===== src/rtl/ntt_stage_scheduler.sv =====
// Address/control sequencer for an N-point forward NTT, one butterfly/cycle.
// Optional macro NTT_SCHED_HOLD_EN adds a 'hold' input that pauses issue.
module ntt_stage_scheduler #(
  parameter int LOG_N  = 8,
  parameter int RD_LAT = 1,
  parameter int BF_LAT = 1
) (
  input  logic             clk_100Mhz,
  input  logic             rst_n,
  input  logic             start,
`ifdef NTT_SCHED_HOLD_EN
  input  logic             hold,
`endif
  output logic             busy,
  output logic             done,
  output logic [3:0]       stage,
  output logic             rd_en,
  output logic [LOG_N-1:0] rd_addr_a,
  output logic [LOG_N-1:0] rd_addr_b,
  output logic [LOG_N-1:0] tw_addr,
  output logic             bf_valid,
  output logic             wr_en,
  output logic [LOG_N-1:0] wr_addr_a,
  output logic [LOG_N-1:0] wr_addr_b
);

  localparam int N    = 1 << LOG_N;
  localparam int NW   = LOG_N + 1;
  localparam int PIPE = RD_LAT + BF_LAT;
  localparam int CW   = $clog2(PIPE + 1) + 1;

  localparam logic [3:0]       LAST_S  = 4'(LOG_N - 1);
  localparam logic [3:0]       LOG_N4  = 4'(LOG_N);
  localparam logic [LOG_N-1:0] LAST_P  = LOG_N'(N / 2 - 1);
  localparam logic [CW-1:0]    DRAIN_N = CW'(PIPE);

  typedef enum logic [1:0] {
    S_IDLE, S_ISSUE, S_DRAIN, S_DONE
  } state_t;

  state_t state_q, state_d;

  logic [3:0]       s_q, s_d;
  logic [LOG_N-1:0] p_q, p_d;
  logic [CW-1:0]    cnt_q, cnt_d;

  logic             rd_en_q, rd_en_d;
  logic [LOG_N-1:0] ra_q, ra_d;
  logic [LOG_N-1:0] rb_q, rb_d;
  logic [LOG_N-1:0] tw_q, tw_d;
  logic             busy_q, busy_d;
  logic             done_q, done_d;

  logic [PIPE-1:0]  vld_q, vld_d;
  logic [LOG_N-1:0] wa_q [PIPE];
  logic [LOG_N-1:0] wa_d [PIPE];
  logic [LOG_N-1:0] wb_q [PIPE];
  logic [LOG_N-1:0] wb_d [PIPE];

  logic             hold_i;
  logic             issue;
  logic [3:0]       iss_s;
  logic [LOG_N-1:0] iss_p;
  logic [LOG_N:0]   len, g, o, a, b, k;

`ifdef NTT_SCHED_HOLD_EN
  assign hold_i = hold;
`else
  assign hold_i = 1'b0;
`endif

  // Next-state: each edge may issue one pair; DRAIN also covers the last-read cycle
  always_comb begin
    state_d = state_q;
    s_d     = s_q;
    p_d     = p_q;
    cnt_d   = cnt_q;
    issue   = 1'b0;
    iss_s   = s_q;
    iss_p   = p_q;
    unique case (state_q)
      S_IDLE: begin
        if (start) begin
          issue   = 1'b1;
          iss_s   = '0;
          iss_p   = '0;
          s_d     = '0;
          p_d     = LOG_N'(1);
          state_d = S_ISSUE;
        end
      end
      S_ISSUE: begin
        if (!hold_i) begin
          issue = 1'b1;
          p_d   = p_q + LOG_N'(1);
          if (p_q == LAST_P) begin
            state_d = S_DRAIN;
            cnt_d   = '0;
          end
        end
      end
      S_DRAIN: begin
        if (cnt_q == DRAIN_N) begin
          if (s_q < LAST_S) begin
            issue   = 1'b1;
            iss_s   = s_q + 4'd1;
            iss_p   = '0;
            s_d     = s_q + 4'd1;
            p_d     = LOG_N'(1);
            state_d = S_ISSUE;
          end else begin
            state_d = S_DONE;
          end
        end else begin
          cnt_d = cnt_q + CW'(1);
        end
      end
      S_DONE: begin
        state_d = S_IDLE;
      end
      default: begin
        state_d = S_IDLE;
      end
    endcase
  end

  // Butterfly addressing for the pair issued this edge
  always_comb begin
    len = NW'(N) >> (iss_s + 4'd1);
    g   = {1'b0, iss_p} >> (LAST_S - iss_s);
    o   = {1'b0, iss_p} & (len - NW'(1));
    a   = (g << (LOG_N4 - iss_s)) + o;
    b   = a + len;
    k   = (NW'(1) << iss_s) + g;
    rd_en_d = issue;
    ra_d    = issue ? a[LOG_N-1:0] : '0;
    rb_d    = issue ? b[LOG_N-1:0] : '0;
    tw_d    = issue ? k[LOG_N-1:0] : '0;
    busy_d  = (state_d == S_ISSUE) || (state_d == S_DRAIN);
    done_d  = (state_d == S_DONE);
  end

  // Delay lines align valid strobes and write addresses with the pipeline
  always_comb begin
    vld_d = {vld_q[PIPE-2:0], rd_en_q};
    wa_d[0] = ra_q;
    wb_d[0] = rb_q;
    for (int i = 1; i < PIPE; i++) begin
      wa_d[i] = wa_q[i-1];
      wb_d[i] = wb_q[i-1];
    end
  end

  // State, counters, registered outputs and delay lines
  always_ff @(posedge clk_100Mhz or negedge rst_n) begin
    if (!rst_n) begin
      state_q <= S_IDLE;
      s_q     <= '0;
      p_q     <= '0;
      cnt_q   <= '0;
      rd_en_q <= 1'b0;
      ra_q    <= '0;
      rb_q    <= '0;
      tw_q    <= '0;
      busy_q  <= 1'b0;
      done_q  <= 1'b0;
      vld_q   <= '0;
      for (int i = 0; i < PIPE; i++) begin
        wa_q[i] <= '0;
        wb_q[i] <= '0;
      end
    end else begin
      state_q <= state_d;
      s_q     <= s_d;
      p_q     <= p_d;
      cnt_q   <= cnt_d;
      rd_en_q <= rd_en_d;
      ra_q    <= ra_d;
      rb_q    <= rb_d;
      tw_q    <= tw_d;
      busy_q  <= busy_d;
      done_q  <= done_d;
      vld_q   <= vld_d;
      for (int i = 0; i < PIPE; i++) begin
        wa_q[i] <= wa_d[i];
        wb_q[i] <= wb_d[i];
      end
    end
  end

  assign busy      = busy_q;
  assign done      = done_q;
  assign stage     = s_q;
  assign rd_en     = rd_en_q;
  assign rd_addr_a = ra_q;
  assign rd_addr_b = rb_q;
  assign tw_addr   = tw_q;
  assign bf_valid  = vld_q[RD_LAT-1];
  assign wr_en     = vld_q[PIPE-1];
  assign wr_addr_a = wa_q[PIPE-1];
  assign wr_addr_b = wb_q[PIPE-1];

endmodule


===== config.mk =====
export PLATFORM = ihp-sg13g2
export DESIGN_NAME = ntt_stage_scheduler
export DESIGN_NICKNAME = d
export VERILOG_FILES = /design/src/rtl/ntt_stage_scheduler.sv
export SDC_FILE = /design/constraint.sdc
export NUM_CORES = 1
export LEC_CHECK = 0
export BUFFER_PORTS_ARGS = -buffer_cell sg13g2_buf_2
export CAP_MARGIN = 20
export CORE_ASPECT_RATIO = 0.9
export CORE_MARGIN = 24
export CORE_UTILIZATION = 45
export CTS_CLUSTER_SIZE = 4
export DETAILED_ROUTE_END_ITERATION = 12
export PLACE_DENSITY_LB_ADDON = 0.15
export RECOVER_POWER = 100
export SYNTH_ARGS = -nofsm -noshare
export SYNTH_HDL_FRONTEND = slang
export SYNTH_SLANG_ARGS = --single-unit

===== constraint.sdc =====
create_clock -name clk_100Mhz -period 4.16 [get_ports clk_100Mhz]
set_input_delay 1.248 -clock clk_100Mhz [delete_from_list [all_inputs] [get_ports clk_100Mhz]]
set_output_delay 1.248 -clock clk_100Mhz [all_outputs]
set_load 0.01 [all_outputs]

==> flow_summary_export.csv, run 1 <==
group,metric,value,unit
sta,fin_crit_sh,0.598,
grt,grt_max_degree,17,
sta,skew,0.00583,ns
yosys,synth_area_leaders,"dfrbpq_1 56%, o21ai_1 4.9%, nor2_1 3.5%, nand2_1 3.4%, a21oi_1 3.3%",
critical_path,crit_path_max_fanout,7,
placed_design,hpwl,10100,um
critical_path,path_class,"in -> reg",
sta,hold_viol,0,
hold_path,hp-start,"wa_d[0]",
route,ant_nets,0,
pwr,leakage,474,nW
clocking,clock-sinks,78,
hold_path,hold_end,"wr_addr_a[0]",
sta,slew-limit-headroom,0.815,
floorplanning,initial_core_util,0.464,
route,wire_per_inst,28.5,um
grt,antenna_found_initial,0,
route,routed_via_density,6.64,
layout,final_area,7510,um2
hold_path,hold_depth,0,
hold_path,min-delay-path-class,"reg -> reg",
yosys,synth_top_area_frac,0.562,
clocking,clockBufferDepth,2,
sta,worst_slew_pin_slew,0.463,ns
layout,layout-drive-gt1-share,0.0482,
yosys,synth_ff_type,"dfrbpq_1",
floorplanning,die_h,165,um
pwr,p_per_area,288,nW/um2
clocking,clk_pin_slew_worst_paths,0.03,ns
floorplanning,rows,30,
yosys,synth_cell_types,31,
route,detail_route.first_pass.iterations,4,
pwr,ir_worst_vdd,2210,uV
clocking,cts_post_setup_buffers_inserted,0,
clocking,holdBufCountCts,0,
critical_path,crit_path_end_kind,"flip-flop",
sta,drv_fanout,1,
floorplanning,die_x,178,um
placed_design,placed_area,7210,um2
yosys,syn_inst,387,
clocking,cts_made_buffers,17,
clocking,clock_latency,0.33,ns
grt,grt_pass1_vias,3069,
run_status,status,"finished with violations",
yosys,yosys_register_bits,78,
floorplanning,coreArea,14600,um2
floorplanning,nWellTaps,0,
floorplanning,ioPinCount,52,
yosys,synthesis.area,6800,um2
run_status,violations,"max-fanout violations",
layout,nNetsFinal,459,
yosys,syn_nets,390,
route,vias,3027,
route,drt-total-wl,13000,um
critical_path,ff2ff_setup_slack,2.09,ns
sta,slew_viol_final,0,
clocking,cts_resized,0,
yosys,synth_seq_area_share,0.562,
critical_path,r2r.worst_path.cells,9,
clocking,cts_tree,"done",
critical_path,cp.required,4.36,ns
clocking,htreeDepth,4,
sta,finalSetupViolCount,0,
critical_path,start_kind,"input port",
job,maxCapViolCount,0,
sta,rsz0062_at_grt,"no",
grt,gr-total-overflow,0,
grt,grt_first_pass_wirelength,20400,um
sta,timing.final.crit_period,2.49,ns
yosys,synth_top_cell_by_area,"dfrbpq_1",
yosys,synth_area_per_cell,17.6,um2
route,dr.first_iter.drc_count,223,
placed_design,gp_congestion,0.542,
critical_path,timing.rr.start,"state_q[1]",
layout,n_antenna_cell,0,
placed_design,port_buffers,51,
yosys,yosys_warnings,1,
clocking,cts-root-buf,"buf_4",
route,drc,0,
critical_path,worst_ep_arrival_time,2.69,ns
sta,setup_tns,0,ns
sta,clock.fmax,402,MHz
layout,area_growth,10.4,%
grt,grt_usage,0.0626,
floorplanning,die_area,29200,um2
critical_path,r2r_end,"rd_addr_b[7]",
==> metrics by stage <==
stage                     hold slack, ns  utilization  worst slack, ns  power (mW)  cells
final                              0.189        0.513             1.67        2.16    456
after global routing               0.185        0.513             1.55        2.27    456
after CTS                          0.190        0.520             1.73        2.21    456
after detailed placement           0.184        0.493             1.38        1.73    437
after global placement             0.184        0.493             1.45        1.72    437
after floorplan                    0.184            -             1.83        1.57    387
==> placed cells by master (no fill, tap or decap), types with 16 or more instances in the layout <==
cell type,instances
nor2_1,33
inv_1,18
buf_8,16
nand2_1,32
nand3_1,22
a21oi_1,25
o21ai_1,37
buf_1,85
dfrbpq_1,78
==> how the worst max path moves through the flow <==
stage | slack, ns | from | depth (start not counted) | end
3_5_place_dp | 1.38 | start | 10 | rd_addr_b[1]
3_3_place_gp | 1.45 | start | 10 | tw_addr[0]
5_1_grt | 1.55 | start | 10 | rd_addr_b[1]
2_1_floorplan | 1.83 | start | 9 | rd_addr_b[6]
4_1_cts | 1.73 | start | 10 | rd_addr_b[1]
6_report | 1.67 | start | 10 | tw_addr[0]
==> cell type report <==
cell class	count	area, um2
clock buffers	17	392
clock inverters	2	10.9
fillers	866	7130
inverters	16	87.1
multi-input cells	258	2580
flip-flops and latches	78	3820
repair buffers	85	617
==> metal layers <==
metal,vias up,wire [um],GRT usage,share of wire
Metal1,1541,-,-,-
Metal4,2,568,0.000631,0.044
Metal3,121,6230,0.107,0.48
Metal5,-,18,0,0.0014
Metal2,1363,6170,0.147,0.47
==> where the power goes <==
group	switching, mW	internal (mW)	total (mW)
Clock	0.191	0.291	0.482
Sequential	0.0610	1.30	1.36
Combinational	0.193	0.124	0.316
Total	0.445	1.72	2.16
==> worst max-delay path: stages <==
cell and delay, ns:
buf_1 0.07, nor2b_1 0.15, a21oi_1 0.12, a22oi_1 0.27, inv_1 0.19, buf_1 0.17, nor2_1 0.15, nand2_1 0.13
xor2_1 0.13, nor2_1 0.05
==> synthesized netlist by cell type, types with 6 or more instances <==
cell type / count
nor2_1: 33
buf_2: 6
nor3_1: 13
and2_1: 13
nand2_1: 32
nand3_1: 22
nand2b_1: 9
buf_1: 27
dfrbpq_1: 78
a22oi_1: 9
o21ai_1: 37
a21oi_1: 25
nand4_1: 13
mux2_1: 11
inv_1: 15
==> kinds of logic after synthesis <==
family | after synthesis | synth area share
and+or+nand+nor | 157 | 0.206
muxes | 14 | 0.0435
AOI/OAI and AO/OA | 79 | 0.113
xor gates and xnor gates | 8 | 0.0171
DFF | 78 | 0.562
buffers and inverters | 51 | 0.0584
==> state kept, by name, indices dropped and copies added (netlist names), 3 cells and up <==
| name | flops |
|---|---|
| wr_addr_b | 8 |
| stage | 4 |
| rd_addr_a | 8 |
| cnt_q | 3 |
| wa_d | 8 |
| tw_addr | 8 |
| p_q | 8 |
| rd_addr_b | 8 |
| wr_addr_a | 8 |
| wb_d | 8 |
(Power assumes the default switching activity.)
==> run 2, diff against run 1 <==
==> constraint.sdc (replaced) <==
create_clock -name clk_100Mhz -period 2.5 [get_ports clk_100Mhz]
set_input_delay 0.75 -clock clk_100Mhz [delete_from_list [all_inputs] [get_ports clk_100Mhz]]
set_output_delay 0.75 -clock clk_100Mhz [all_outputs]
set_load 0.01 [all_outputs]
==> flow_summary_export.csv, run 2 (synthesis results as in run 1) <==
group,metric,value,unit
run_status,status,"finished with violations",
run_status,violations,"max-fanout violations",
clocking,cts_post_setup_buffers_inserted,0,
clocking,clk_pin_slew_worst_paths,0.04,ns
placed_design,placed_area,7230,um2
layout,mostFrequentLayoutCells,"88 x buf_1, 78 x dfrbpq_1, 37 x o21ai_1",
layout,area_growth,10.5,%
critical_path,timing.rr.start,"state_q[1]",
floorplanning,ioPinCount,52,
floorplanning,coreArea,14600,um2
route,routed_via_density,6.52,
clocking,clockBufferDepth,2,
sta,skew,0.00587,ns
route,ant_nets,0,
placed_design,gp_congestion,0.530,
layout,final_common_cell,"buf_1",
sta,whs,0.192,ns
critical_path,crit_path_max_fanout,8,
sta,clock.fmax,477,MHz
critical_path,cp.required,2.71,ns
hold_path,min-delay-path-class,"reg -> reg",
pwr,leakage,478,nW
route,detail_route.first_pass.iterations,4,
sta,slew_viol_final,0,
layout,nNetsFinal,462,
grt,grt_max_degree,17,
layout,final_area,7520,um2
clocking,cts-root-buf,"buf_4",
sta,fin_crit_sh,0.838,
placed_design,port_buffers,51,
pwr,ir_worst_vdd,4930,uV
sta,rsz0062_at_grt,"no",
pwr,p_per_area,479,nW/um2
layout,fillers,857,
critical_path,start_kind,"flip-flop",
placed_design,placed_cells,440,
route,drc,0,
sta,hold_viol,0,
route,wire_per_inst,28.4,um
grt,grt_usage,0.0622,
critical_path,crit_path_end_kind,"flip-flop",
grt,grt_first_pass_wirelength,20300,um
job,maxCapViolCount,0,
floorplanning,initial_core_util,0.464,
placed_design,hpwl,10100,um
layout,fin_cells,459,
floorplanning,die_x,178,um
grt,antenna_found_initial,0,
sta,slew-limit-headroom,0.845,
critical_path,path_class,"reg -> reg",
clocking,cts_tree,"done",
grt,gr-total-overflow,0,
sta,worst_slew_pin_slew,0.388,ns
layout,layout-drive-gt1-share,0.0436,
clocking,cts_resized,0,
clocking,clock-sinks,78,
sta,timing.final.crit_period,2.10,ns
layout,n_antenna_cell,0,
route,drt-total-wl,13000,um
sta,drv_fanout,1,
grt,grt_pass1_vias,3051,
floorplanning,rows,30,
sta,setup_tns,0,ns
route,vias,2993,
sta,finalSetupViolCount,0,
clocking,cts_made_buffers,17,
route,dr.first_iter.drc_count,245,
critical_path,worst_ep_arrival_time,2.31,ns
floorplanning,nWellTaps,0,
hold_path,hp-start,"wb_d[3]",
floorplanning,die_area,29200,um2
clocking,holdBufCountCts,0,
critical_path,cp-startpoint,"state_q[1]",
clocking,htreeDepth,4,
floorplanning,die_h,165,um
clocking,clock_latency,0.33,ns
[run 2: layout make-up]
class | count | area (um2) | area share
clock inverters | 2 | 10.9 | 0.00145
clock buffers | 17 | 392 | 0.0521
inverters | 16 | 87.1 | 0.0116
flip-flops and latches | 78 | 3820 | 0.508
multi-input cells | 258 | 2570 | 0.342
repair buffers | 88 | 639 | 0.0850
[run 2: critical path, cell delays in order, from the launching register on]
cell	delay, ns
dfrbpq_1	0.22
nor2b_1	0.15
buf_1	0.16
nand4_1	0.28
mux2_1	0.21
inv_1	0.11
buf_1	0.16
nor4_1	0.30
a22oi_1	0.16
o21ai_1	0.13
or2_1	0.10
[run 2: layer usage]
metal / global-route usage / wire length, um / vias to the layer above / part of all wire
Metal3: 0.107 / 6280 / 90 / 0.48
Metal4: 0 / 463 / 0 / 0.035
Metal5: 0 / 0 / - / 0
Metal2: 0.146 / 6300 / 1356 / 0.48
Metal1: - / - / 1547 / -
[run 2: where the power goes]
group          internal (mW)  switching, mW
clock                  0.484          0.317
sequential              2.17         0.0972
combinational          0.207          0.325
total                   2.86          0.739
[run 2: worst paths after layout]
check	slack, ns	depth (start not counted)	endpoint
max in group asynchronous	1.22	3	p_q[7]
max	0.40	10	rd_addr_b[1]
min	0.19	0	wr_addr_b[3]
max reg2reg	0.40	10	rd_addr_b[1]
min reg2reg	0.19	0	wr_addr_b[3]
min in group asynchronous	0.76	1	rd_addr_a[4]
[run 2: per-stage QoR]
stage / power (mW) / worst slack, ns / util
global placement: 2.87 / 0.349 / 0.494
global route: 3.77 / 0.255 / 0.513
CTS: 3.69 / 0.601 / 0.522
finish: 3.60 / 0.405 / 0.513
detailed placement: 2.88 / 0.257 / 0.494
floorplan: 2.62 / 0.669 / -
==> run 3, diff against run 2 <==
==> constraint.sdc (replaced) <==
create_clock -name clk_100Mhz -period 2 [get_ports clk_100Mhz]
set_input_delay 0.6 -clock clk_100Mhz [delete_from_list [all_inputs] [get_ports clk_100Mhz]]
set_output_delay 0.6 -clock clk_100Mhz [all_outputs]
set_load 0.01 [all_outputs]
==> flow_summary_export.csv, run 3 (synthesis results as in run 1) <==
group,metric,value,unit
critical_path,crit_path_end_kind,"primary output",
layout,fin_cells,478,
critical_path,crit_top_cell,"buf_1",
grt,grt_first_pass_wirelength,20900,um
grt,grt_usage,0.0641,
floorplanning,coreArea,14600,um2
layout,final_common_cell,"buf_1",
sta,fin_crit_sh,0.877,
grt,grt_max_degree,17,
clocking,cts_tree,"done",
sta,slew_viol_final,0,
run_status,status,"finished with violations",
clocking,cts_post_setup_buffers_inserted,0,
critical_path,start_kind,"flip-flop",
critical_path,cpPeakStageDelay,0.26,ns
route,ant_nets,0,
layout,layout-drive-gt1-share,0.0502,
route,dr.first_iter.drc_count,219,
critical_path,r2r_end,"rd_addr_b[1]",
critical_path,endpoint,"stage[0]",
critical_path,cp-startpoint,"stage[0]",
grt,grt_pass1_vias,3146,
clocking,clock-sinks,78,
critical_path,worst_ep_arrival_time,1.15,ns
placed_design,gp_congestion,0.532,
sta,skew,0.00560,ns
critical_path,crit_path_max_fanout,8,
sta,drv_fanout,1,
layout,area_growth,13.0,%
clocking,clockBufferDepth,2,
job,maxCapViolCount,0,
clocking,htreeDepth,4,
pwr,p_per_area,588,nW/um2
sta,rsz0062_at_grt,"no",
clocking,clock_latency,0.33,ns
critical_path,ff2ff_setup_slack,0.25,ns
floorplanning,nWellTaps,0,
sta,worst_slew_pin_slew,0.301,ns
route,vias,3109,
sta,finalSetupViolCount,0,
critical_path,path_cells,"buf_1, buf_1, buf_1",
clocking,cts_resized,0,
layout,n_antenna_cell,0,
placed_design,hpwl,10500,um
floorplanning,die_h,165,um
critical_path,cp.required,1.40,ns
hold_path,min-delay-path-class,"reg -> reg",
route,drc,0,
critical_path,r2r.worst_path.cells,10,
grt,gr-total-overflow,0,
grt,antenna_found_initial,0,
pwr,ir_worst_vdd,12100,uV
critical_path,path_class,"reg -> out",
floorplanning,die_x,178,um
floorplanning,rows,30,
clocking,cts_made_buffers,17,
clocking,holdBufCountCts,0,
sta,slew-limit-headroom,0.880,
layout,nNetsFinal,481,
critical_path,cp_slowest_cell,"dfrbpq_1",
route,routed_via_density,6.50,
route,detail_route.first_pass.iterations,4,
route,wire_per_inst,28.0,um
route,drt-total-wl,13400,um
pwr,leakage,469,nW
layout,mostFrequentLayoutCells,"105 x buf_1, 78 x dfrbpq_1, 37 x o21ai_1",
clocking,cts-root-buf,"buf_4",
critical_path,timing.rr.start,"state_q[1]",
floorplanning,ioPinCount,52,
sta,clock.fmax,570,MHz
placed_design,placed_cells,459,
floorplanning,die_area,29200,um2
hold_path,hp-start,"wb_d[4]",
sta,setup_tns,0,ns
run_status,violations,"max-fanout violations",
sta,hold_viol,0,
placed_design,port_buffers,51,
floorplanning,initial_core_util,0.464,
pwr,power,4.51,mW
clocking,clk_pin_slew_worst_paths,0.04,ns
sta,timing.final.crit_period,1.75,ns
[run 3: how the worst min path moves through the flow]
stage                    to  cells after the start
6_report       wr_addr_b[4]                      0
5_1_grt        wr_addr_a[1]                      0
4_1_cts        wr_addr_b[4]                      0
3_5_place_dp   wr_addr_a[1]                      0
3_3_place_gp   wr_addr_b[2]                      0
2_1_floorplan  wr_addr_a[0]                      0
[run 3: critical path: cells and delay by family (launching register included)]
family                 cells  cell delay [ns]
flip-flops                 1             0.26
buffers and inverters      3             0.56
[run 3: cell type report]
class	instances	area [um2]
Fill cell	854	6960
Multi-Input combinational cell	258	2580
Clock inverter	2	10.9
Timing Repair Buffer	107	780
Sequential cell	78	3820
Clock buffer	17	392
Inverter	16	99.8
[run 3: where the power goes]
part	internal (mW)	switching [mW]	total, mW
Sequential	2.71	0.132	2.84
Clock	0.605	0.401	1.01
Combinational	0.265	0.401	0.666
[run 3: stage by stage]
stage | hold slack, ns | area, um2 | utilization | worst slack (ns)
after floorplan | 0.184 | 6800 | - | 0.319
after global placement | 0.184 | 7390 | 0.504 | 0.0836
after detailed placement | 0.184 | 7390 | 0.504 | 0.141
after CTS | 0.193 | 7790 | 0.532 | 0.226
after global routing | 0.196 | 7680 | 0.525 | 0.0933
final | 0.193 | 7680 | 0.525 | 0.246
[run 3: metal layers]
layer / wire [um] / track usage / share of wire / vias up
Metal3: 6410 / 0.108 / 0.48 / 118
Metal4: 671 / 0.000947 / 0.050 / 6
Metal1: - / - / - / 1584
Metal2: 6260 / 0.153 / 0.47 / 1401
Metal5: 27 / 0 / 0.0020 / -
